<file path="config.mk">
export PLATFORM = asap7
export DESIGN_NAME = tick_rate_ctrl
export DESIGN_NICKNAME = d
export VERILOG_FILES = /design/src/rtl/tick_rate_pkg.sv /design/src/rtl/sel_debouncer.sv /design/src/rtl/tick_rate_ctrl.sv
export SDC_FILE = /design/constraint.sdc
export NUM_CORES = 1
export LEC_CHECK = 0
export BUFFER_PORTS_ARGS = -buffer_cell BUFx2_ASAP7_75t_R
export CORE_ASPECT_RATIO = 1.75
export CORE_UTILIZATION = 27
export CORNER = TC
export CTS_BUF_LIST = BUFx16f_ASAP7_75t_R
export DETAILED_ROUTE_END_ITERATION = 10
export GPL_TIMING_DRIVEN = 0
export PLACE_DENSITY = 0.42
export SLEW_MARGIN = 20
export SYNTH_ARGS = -nofsm -noshare
export SYNTH_HDL_FRONTEND = slang
export SYNTH_SLANG_ARGS = --single-unit
</file>
<file path="constraint.sdc">
# times in ps, capacitances in fF
create_clock -name clk -period 367 [get_ports clk]
set_clock_uncertainty 20 [all_clocks]
set_input_delay 0 -clock clk [delete_from_list [all_inputs] [get_ports clk]]
set_output_delay 0 -clock clk [all_outputs]
set_load 1 [all_outputs]
</file>
<file path="src/rtl/tick_rate_pkg.sv">
// Shared selection encoding and period multipliers for tick_rate_ctrl.
package tick_rate_pkg;

  localparam logic [1:0] SEL_0S5 = 2'b00;
  localparam logic [1:0] SEL_1S  = 2'b01;
  localparam logic [1:0] SEL_2S  = 2'b10;
  localparam logic [1:0] SEL_6S  = 2'b11;

  localparam int MAX_MULT = 12;

  // Period length in units of half a second for each selection code.
  function automatic int sel_mult(input logic [1:0] sel);
    case (sel)
      SEL_0S5: return 1;
      SEL_1S:  return 2;
      SEL_2S:  return 4;
      default: return MAX_MULT;
    endcase
  endfunction

endpackage

</file>
<file path="src/rtl/sel_debouncer.sv">
// Two-flop synchronizer plus stable-count filter for the 2-bit rate selection switches.
module sel_debouncer
  import tick_rate_pkg::*;
#(
  parameter int DEB_CYCLES = 500_000
) (
  input  logic       clk,
  input  logic       rst,
  input  logic [1:0] raw,
  output logic [1:0] req
);

  localparam int CNT_W = (DEB_CYCLES > 1) ? $clog2(DEB_CYCLES) : 1;
  localparam logic [CNT_W-1:0] CNT_LAST = CNT_W'(DEB_CYCLES - 1);

  logic [1:0]       sync_p0;
  logic [1:0]       sync_p1;
  logic [CNT_W-1:0] stable_cnt;
  logic             restart;

  // A change arriving at sync_p1 on this edge, or agreement with the current
  // request, means there is no run of identical differing samples to extend.
  assign restart = (sync_p0 != sync_p1) || (sync_p1 == req);

  always_ff @(posedge clk) begin
    if (rst) begin
      sync_p0    <= SEL_0S5;
      sync_p1    <= SEL_0S5;
      stable_cnt <= '0;
      req        <= SEL_0S5;
    end else begin
      // stage p0 -> p1: metastability settling
      sync_p0 <= raw;
      sync_p1 <= sync_p0;
      if (restart) begin
        stable_cnt <= '0;
      end else if (stable_cnt == CNT_LAST) begin
        stable_cnt <= '0;
        req        <= sync_p1;
      end else begin
        stable_cnt <= stable_cnt + 1'b1;
      end
    end
  end

endmodule

</file>
<file path="src/rtl/tick_rate_ctrl.sv">
// Selectable-period tick generator; TICK_RATE_SQUARE_EN adds the sq_out LED square wave.
module tick_rate_ctrl
  import tick_rate_pkg::*;
#(
  parameter int HALF_SEC_CYCLES = 25_000_000,
  parameter int DEB_CYCLES      = 500_000
) (
  input  logic       clk,
  input  logic       rst,
  input  logic       sel1,
  input  logic       sel0,
  input  logic       run,
  output logic       tick,
  output logic [1:0] sel_active,
  output logic       pending
`ifdef TICK_RATE_SQUARE_EN
  ,
  output logic       sq_out
`endif
);

  localparam int CNT_W = $clog2(MAX_MULT * HALF_SEC_CYCLES);

  logic [1:0]       deb_req;
  logic [CNT_W-1:0] period_cnt;
  logic [CNT_W-1:0] cnt_next;
  logic [CNT_W-1:0] limit_m1;
  logic [1:0]       sel_next;
  logic             differs;
  logic             wrap;

  sel_debouncer #(
    .DEB_CYCLES(DEB_CYCLES)
  ) u_deb (
    .clk(clk),
    .rst(rst),
    .raw({sel1, sel0}),
    .req(deb_req)
  );

  assign limit_m1 = CNT_W'(HALF_SEC_CYCLES * sel_mult(sel_active) - 1);
  assign differs  = (deb_req != sel_active);
  assign wrap     = run && (period_cnt == limit_m1);

  // Selection changes only at a period boundary while running, or at once
  // while paused (restarting the period from zero).
  always_comb begin
    sel_next = sel_active;
    cnt_next = period_cnt;
    if (run) begin
      if (wrap) begin
        cnt_next = '0;
        if (differs) sel_next = deb_req;
      end else begin
        cnt_next = period_cnt + 1'b1;
      end
    end else if (differs) begin
      sel_next = deb_req;
      cnt_next = '0;
    end
  end

  always_ff @(posedge clk) begin
    if (rst) begin
      period_cnt <= '0;
      sel_active <= SEL_0S5;
      tick       <= 1'b0;
      pending    <= 1'b0;
    end else begin
      // stage: registered outputs
      period_cnt <= cnt_next;
      sel_active <= sel_next;
      tick       <= wrap;
      pending    <= (deb_req != sel_next);
    end
  end

`ifdef TICK_RATE_SQUARE_EN
  always_ff @(posedge clk) begin
    if (rst) begin
      sq_out <= 1'b0;
    end else if (wrap) begin
      sq_out <= ~sq_out;
    end
  end
`endif

endmodule

</file>
-- Yosys cells after proc, flatten, opt, wreduce, memory -nomap -nowiden
Cells that the tools add are included.
- reductions and logical operators: 6
- multiply operators: 1
- $add $sub $neg: 3
- bitwise gates (word level): 1
- mux-type cells: 7
- eq/ne operators: 8
- operator list (operator ; number):
    $mux 29 ; 3
    $add 29x1->29 const B ; 1
    $eq 29x29->1 ; 1
    $sub 29x2->29 const B ; 1
    $mul 19x4->23 const A ; 1
    $add 19x1->19 const B ; 1
    $eq 19x19->1 const B ; 1
    $pmux 4 s3 ; 1
    $mux 2 ; 3
    $ne 2x2->1 ; 3
    $reduce_or 3->1 ; 1
    $eq 2x1->1 const B ; 1
    $eq 2x2->1 ; 1
    $eq 2x2->1 const B ; 1
    $logic_not 2->1 ; 1
    $reduce_and 2->1 ; 1
    $reduce_bool 2->1 ; 1
    $logic_and 1x1->1 ; 1
    $logic_or 1x1->1 ; 1
    $not 1->1 ; 1
- flip-flop bits (word level): 58
- input bits: 5

-- Logic depth before layout (Yosys ltp)
Gate-level depths: netlist (run 1).
- depth in word-level cells: 9
- gate-level depth with buffers: 9
- gate-level depth less buffers: 7

-- Cells and area by module
A second synthesis (run 1) with hierarchy kept.
- cells, all modules: 339
- area, all modules: 43.507 µm²
- modules (own cells, without submodules) (module ; times used ; cells an instance ; area each (µm²) ; seq. area each (µm²)):
    tick_rate_ctrl ; 1 ; 227 ; 27.673 ; 9.623
    sel_debouncer ; 1 ; 112 ; 15.834 ; 7.290

-- Least setup slack after synthesis (run 1)
No wires, ideal clock.
- path type: reg2reg
- start: register u_deb.stable_cnt[0]
- end: register u_deb.stable_cnt[17]
- arrival: 346.6 ps
- clock period less this slack: 386.8 ps
- path slack: -19.8 ps
- required time: 326.8 ps
- setup time: 20.2 ps
- buffers on the path: 0
- cell stages (with the launch flop): 8
- cell sequence: DFFHQNx1 > OR5x1 > OR5x1 > OR4x1 > OR3x1 > OR2x2 > NAND2x1 > AND3x2
- word-level cells in the longest chain between the ends: 2
- RTL lines (what ; line ; RTL):
    from (decl) ; sel_debouncer.sv:18 ; logic [CNT_W-1:0] stable_cnt;
    from (signal assigned) ; sel_debouncer.sv:41 ; stable_cnt <= stable_cnt + 1'b1;
    parallel branches: the longest is 2 deep, another holds $add 19x1->19 ; n/a ;
Several ways; the timed one is not identified.
A chain may end at the register's enable or synchronous reset.

-- Worst setup path in the final report (run 1)
- start: register period_cnt[20]
- end: register period_cnt[26]
- word-level cells in the longest chain between the ends: 4
- RTL lines (what ; line ; RTL):
    from (decl) ; tick_rate_ctrl.sv:25 ; logic [CNT_W-1:0] period_cnt;
    from (signal assigned) ; tick_rate_ctrl.sv:71 ; period_cnt <= cnt_next;
    parallel branches: the longest is 2 deep, another holds $add 29x1->29 ; n/a ;
    $mux 29 (*) ; tick_rate_ctrl.sv:51 ; if (wrap) begin
    $mux 29 (*) ; tick_rate_ctrl.sv:50 ; if (run) begin
Mark *: on every way between the ends.

==> metrics.md, run 1 <==
| Metric | Value |
|---|---|
| Status | `completed` |
| Crit Path Class | `flop to flop` |
| Unrepaired setup endpoints after global routing | `no` |
| Cell mode on critical path | `OR4x1` |
| Crit-path cells | `OR5x1 -> OR4x1 -> OR3x2 -> OR4x1 -> AND4x1 -> OR3x1` |
| Power Density | `10,300 nW/um^2` |
| TritonCTS Buffers | `9` |
| CP max stage delay | `74 ps` |
| Nets | `393` |
| Max Fclk | `2780 MHz` |
| # IOs | `9` |
| Period utilization | `98.0%` |
| Post-synth ARST share | `0%` |
| GRT overflow | `0` |
| Synth Cell Area | `43.8 um^2` |
| Simple-gate share of the synthesized area | `34.9%` |
| Clock Latency Late Sink | `48 ps` |
| M3 wire len | `544 um` |
| Vias/cell | `5.91` |
| DRC | `0` |
| First-pass GRT wire length | `1490 um` |
| Syn Nets | `348` |
| Die H | `18.8 um` |
| Hold Path Class | `input port to flop` |
| Post-synthesis sequential area ratio | `38.6%` |
| Fillers | `787` |
| Standard-cell rows | `62` |
| Worst-path maximum fanout | `6` |
| Yosys cell types | `28` |
| Critical path required time | `387 ps` |
| CP Capture Type | `flop` |
| VDD IR max | `4390 uV` |
| Slew @ Worst Pin | `63.3 ps` |
| Top_reg_cell synth | `DFFHQNx1` |
| Pleak | `0.0534 uW` |
| Die width | `11.6 um` |
| H-Tree Depth | `3` |
| Number of global-route vias before repair | `3,058` |
| Dpl cell area | `47.9 um^2` |
| Root buffer cell | `BUFx16f` |
| Data arrival, critical path | `379 ps` |
| Routed WL | `921 um` |
| Yosys top cell area share | `38.6%` |
| Design Area, Final | `54.7 um^2` |
| Syn Area/Cell | `0.128 um^2` |
| Max-Cap Viols | `0` |
| DR WL/cell | `1.78 um` |
| Multi-input gate area | `24.6 um^2` |
| Via count | `3,056` |
| Hold Violations, Final | `0` |
| Routed wl M4 | `26 um` |
| Clock net sink count | `58` |
| Share of layout cells above drive strength 1 | `39.2%` |
| Adder-Cell Fraction of Synth Area | `0%` |
| TritonRoute pass-1 iters | `2` |
| Largest family of logic cells by synthesized area | `simple AND/OR/NAND/NOR gates` |
| Die area | `219 um^2` |
| Startpoint class of the critical path | `flop` |
| DRT M2 WL | `323 um` |
| Ant diodes | `0` |
| Yosys Warn Count | `1` |
| Ranking of synthesized cells by area | `DFFHQNx1 (39%), OR3x1 (6.8%), AND2x2 (5.4%)` |
| Final setup vio count | `0` |
| CTS max path bufs | `2` |
| Reg area | `16.9 um^2` |
| CTS tree | `built` |
| DR iter-0 viols | `67` |
| Max-slew headroom | `80.2%` |
| Xor/xnor cell area share of the yosys netlist | `8.79%` |
| Core Region | `160 um^2` |
| GP Congestion | `0.545` |
| Post-DP HPWL | `669 um` |
| Largest net degree at the start of global routing | `12` |
| Final Max Tran Viols | `0` |
| Final Util | `34.2%` |
| Yosys reg bits | `58` |
| Compound-Gate Fraction of Synth Area | `12.3%` |
| Area Overhead vs Synth | `24.9%` |
| CTS clk-pin slew, worst paths | `11 ps` |
| Post-layout min period | `360 ps` |
| Commonest cells in the netlist | `DFFHQNx1 (58), OR3x1 (34), INVx1 (32), AND2x2 (27), AND3x1 (24)` |
| Number of routed nets with antenna violations | `0` |
| Initial cell density of the core | `27.4%` |
| GRT Overall Usage | `5.41%` |
| Slowest cell on the critical path | `DFFHQNx2` |
| Post-Synthesis Cells | `343` |
| Port Buffer Count | `6` |
| Synth area leader | `DFFHQNx1` |
| Top-count cell post-synth | `DFFHQNx1` |
-- final cells by class --
type / instances / area share [%]
plain buffers: 12 / 1.87
clock buffers: 13 / 7.62
clock inverters: 3 / 0.347
inverters: 33 / 2.67
multi-input cells: 240 / 44.9
flip-flops and latches: 58 / 31.0
well taps: 124 / 6.61
repair buffers: 34 / 4.99
-- state kept, by name (all words and copies together), names as in the netlist --
signal and count:
u_deb.sync_p0 2, u_deb.sync_p1 2, period_cnt 29, pending 1
sel_active 2, tick 1, u_deb.stable_cnt 19, u_deb.req 2
-- through the flow --
step	hold WS (ps)	power, uW	std cells	setup WS [ps]	TNS (ps)
finish	3.50	561	517	7.46	0
global route	2.78	574	517	0.304	0
CTS	0.0807	566	515	0.676	0
detailed placement	3.08	219	473	-44.2	-412
global placement	2.66	219	473	-44.4	-422
floorplan	-14.0	215	343	-19.8	-35.1
-- power by group --
part | switching [uW] | internal, uW
Combinational | 14.2 | 12.0
Sequential | 1.25 | 191
Clock | 98.8 | 244
-- critical path, delay by kind of cell, from the launching register on --
kind / cells / cell delay (ps)
AND/OR/NAND/NOR: 6 / 257
flip-flops: 1 / 74
-- placed cells by master, fill, tap and decap left out, types with 3 or more instances in the layout --
| cell | count |
|---|---|
| AND2x2 | 27 |
| AND3x1 | 23 |
| AND4x1 | 7 |
| AO21x1 | 10 |
| AOI21x1 | 4 |
| BUFx16f | 13 |
| BUFx2 | 25 |
| BUFx3 | 19 |
| DFFHQNx1 | 57 |
| INVx1 | 32 |
| INVx2 | 3 |
| NAND2x1 | 23 |
| NOR2x1 | 16 |
| OA211x2 | 10 |
| OA21x2 | 10 |
| OAI21x1 | 8 |
| OR2x2 | 12 |
| OR3x1 | 31 |
| OR3x2 | 3 |
| OR4x1 | 16 |
| OR5x1 | 8 |
| XNOR2x2 | 12 |
| XOR2x2 | 12 |
-- layer usage --
metal | vias up | track usage [%] | share of wire, %
M7 | - | 0 | 0
M3 | 78 | 13.3 | 59
M2 | 1686 | 9.13 | 35
M5 | 0 | 1.84 | 2.9
M1 | 1271 | - | -
M4 | 21 | 1.48 | 2.8
M6 | 0 | 0 | 0
-- final timing paths --
kind / to / cells past startpoint / slack [ps] / startpoint
setup reg to reg: period_cnt[26] / 6 / 7 / period_cnt[20]
hold / removal: u_deb.sync_p0[0] / 5 / 3 / sel0
setup / recovery: period_cnt[26] / 6 / 7 / period_cnt[20]
hold reg to reg: u_deb.sync_p1[1] / 1 / 45 / u_deb.sync_p0[1]
-- cell families after synthesis --
family | count (synthesis)
flip-flops | 58
XOR/XNOR | 24
AND/OR/NAND/NOR | 168
AO/OA/AOI/OAI | 48
buffers and inverters | 45
-- repair_timing --
item,in CTS,in global routing
hold buffers,11,0
endpoints found under the hold margin,10,0
resized for setup,6,3
pin swaps,9,3
cloned,0,0
setup endpoints to repair,13,4
setup buffers,15,2
Note: power is estimated with default switching activity, not from simulation.
==> inputs of run 2 (changes only) <==
--- a/config.mk
+++ b/config.mk
@@ -6,7 +6,7 @@
 export NUM_CORES = 1
 export LEC_CHECK = 0
 export BUFFER_PORTS_ARGS = -buffer_cell BUFx2_ASAP7_75t_R
-export CORE_ASPECT_RATIO = 1.75
+export CORE_ASPECT_RATIO = 2
 export CORE_UTILIZATION = 27
 export CORNER = TC
 export CTS_BUF_LIST = BUFx16f_ASAP7_75t_R
==> run 2 against run 1 <==
  * Worst hold slack gained 0.35 ps
  * First-iteration DRC count decreased by 6.0%
  * Final area up 1.7%
  * Critical endpoint is now period_cnt[20]
  * Largest cell class unchanged
  * Largest power group unchanged
==> metrics.md, run 2 (same netlist as run 1, synthesis figures left out) <==
| Metric | Value |
|---|---|
| DRC | `0` |
| Unrepaired setup endpoints after global routing | `yes` |
| Die area | `220 um^2` |
| Worst R2R Start | `period_cnt[2]` |
| DR WL/cell | `1.88 um` |
| Area Overhead vs Synth | `26.9%` |
| Clock Latency Late Sink | `49 ps` |
| Number of routed nets with antenna violations | `0` |
| CTS clk-pin slew, worst paths | `10 ps` |
| WHS Endpoint | `period_cnt[2]` |
| Slew @ Worst Pin | `68.5 ps` |
| Max Fclk | `2760 MHz` |
| Final setup vio count | `0` |
| Core Region | `160 um^2` |
| FF-to-FF setup slack | `5 ps` |
| Layout Cells excl Fill | `539` |
| Crit Path Class | `flop to flop` |
| Port Buffer Count | `6` |
| Vias/cell | `5.85` |
| Startpoint class of the critical path | `flop` |
| Die H | `20.0 um` |
| Root buffer cell | `BUFx16f` |
| Critical path required time | `381 ps` |
| Hold Violations, Final | `0` |
| Number of global-route vias before repair | `3,075` |
| GP Congestion | `0.555` |
| Cell mode on critical path | `OR3x2` |
| Crit-path cells | `OR3x2 -> OR4x1 -> OR3x2 -> OR3x1 -> OR5x1 -> XOR2x2 -> AND2x2` |
| Final Util | `34.8%` |
| H-Tree Depth | `3` |
| Routed WL | `1010 um` |
| GRT Overall Usage | `5.77%` |
| # IOs | `9` |
| Via count | `3,155` |
| First-pass GRT wire length | `1550 um` |
| DR iter-0 viols | `63` |
| CP max stage delay | `56 ps` |
| Fillers | `800` |
| GRT overflow | `0` |
| Pleak | `0.0551 uW` |
| WP buf/inv | `0` |
| Commonest non-fill, non-tap cell in the layout | `DFFHQNx1` |
| Share of layout cells above drive strength 1 | `41.5%` |
| Period utilization | `98.6%` |
| Hold Path Class | `input port to flop` |
| Die width | `11.0 um` |
| Max-slew headroom | `78.6%` |
| Worst-path maximum fanout | `4` |
| Most frequent cells in the layout | `DFFHQNx1 (57), INVx1 (32), OR3x1 (30), BUFx3 (28)` |
| HP Start | `run` |
| M3 wire len | `633 um` |
| CP Capture Type | `flop` |
| Reg2reg end | `period_cnt[20]` |
| VDD IR max | `3000 uV` |
| Power Density | `9090 nW/um^2` |
| Max-Cap Viols | `0` |
| Biggest regs | `period_cnt: 29 flops, u_deb.stable_cnt: 19 flops` |
| TritonRoute pass-1 iters | `4` |
| Routed wl M4 | `29 um` |
| Nets | `407` |
| CTS max path bufs | `2` |
| Largest net degree at the start of global routing | `11` |
| Max reg flops | `29` |
| Initial cell density of the core | `27.4%` |
| Post-layout min period | `362 ps` |
| Hold depth | `5` |
| Final Max Tran Viols | `0` |
| Status | `completed` |
| Most flops, register | `period_cnt` |
| Ant diodes | `0` |
| Clock net sink count | `58` |
| Post-DP HPWL | `743 um` |
| Worst R2R Path Depth | `7` |
| DRT M2 WL | `313 um` |
| Standard-cell rows | `66` |
| Cells after DPL | `481` |
| Data arrival, critical path | `376 ps` |
| Slowest cell on the critical path | `DFFHQNx1` |
| Largest delay share family, worst path | `simple AND/OR/NAND/NOR gates` |
| TritonCTS Buffers | `9` |
| CTS tree | `built` |
[run 2: cell count changes in the layout (fill, tap and decap cells not counted), sizes merged]
cell	change
INV	+3
BUF	+11
[run 2: what timing repair did]
| action | 4_1_cts | 5_1_grt |
|---|---|---|
| endpoints found under the hold margin | 11 | 0 |
| resized for setup | 8 | 6 |
| pin swaps | 8 | 12 |
| setup buffers | 13 | 16 |
| hold buffers | 13 | 0 |
| setup endpoints to repair | 19 | 16 |
[run 2: worst reg2reg max path: cells and delay by family, from the launching register on]
family,cells,stage delay (ps)
xor gates and xnor gates,1,35
DFF,1,56
and+or+nand+nor,6,238
[run 2: cell type report]
type                       instances  area [um^2]  area share, %
clock inverter                     6        0.379          0.682
buffer                            12         1.11           1.99
sequential                        58         16.9           30.4
clock buffer                      10         3.21           5.77
tap                              132         3.85           6.92
timing repair buffer              48         3.98           7.16
inverter                          33         1.46           2.62
multi-input combinational        240         24.7           44.4
[run 2: routing by layer]
metal	vias up	track usage [%]	part of all wire (%)
M7	-	0	0
M6	0	0	0
M5	0	2.66	3.6
M4	22	1.09	2.9
M3	97	14.8	63
M2	1737	8.78	31
M1	1299	-	-
[run 2: how the worst max path moves through the flow]
stage | cells after the start | end | start
2_1_floorplan | 7 | u_deb.stable_cnt[17] | u_deb.stable_cnt[0]
3_3_place_gp | 7 | period_cnt[20] | period_cnt[0]
3_5_place_dp | 7 | period_cnt[20] | period_cnt[0]
4_1_cts | 7 | u_deb.stable_cnt[17] | u_deb.stable_cnt[3]
5_1_grt | 7 | u_deb.stable_cnt[17] | u_deb.stable_cnt[1]
6_report | 7 | period_cnt[20] | period_cnt[2]
[run 2: metrics by stage]
step | total power (uW) | hold WS (ps) | setup WS, ps | cell area, um^2 | TNS [ps]
after global routing | 518 | 5.48 | -2.30 | 55.6 | -3.15
final | 505 | 3.85 | 5.08 | 55.6 | 0
after global placement | 219 | 3.18 | -57.0 | 48.1 | -503
after CTS | 508 | 2.42 | -12.6 | 53.9 | -26.7
after floorplan | 215 | -14.0 | -19.8 | 43.8 | -35.1
after detailed placement | 220 | 2.82 | -58.3 | 48.1 | -481
[run 2: where the power goes]
group,internal (uW),switching [uW]
Sequential,191,1.30
Combinational,13.4,14.8
Clock,190,94.0
Total,395,110
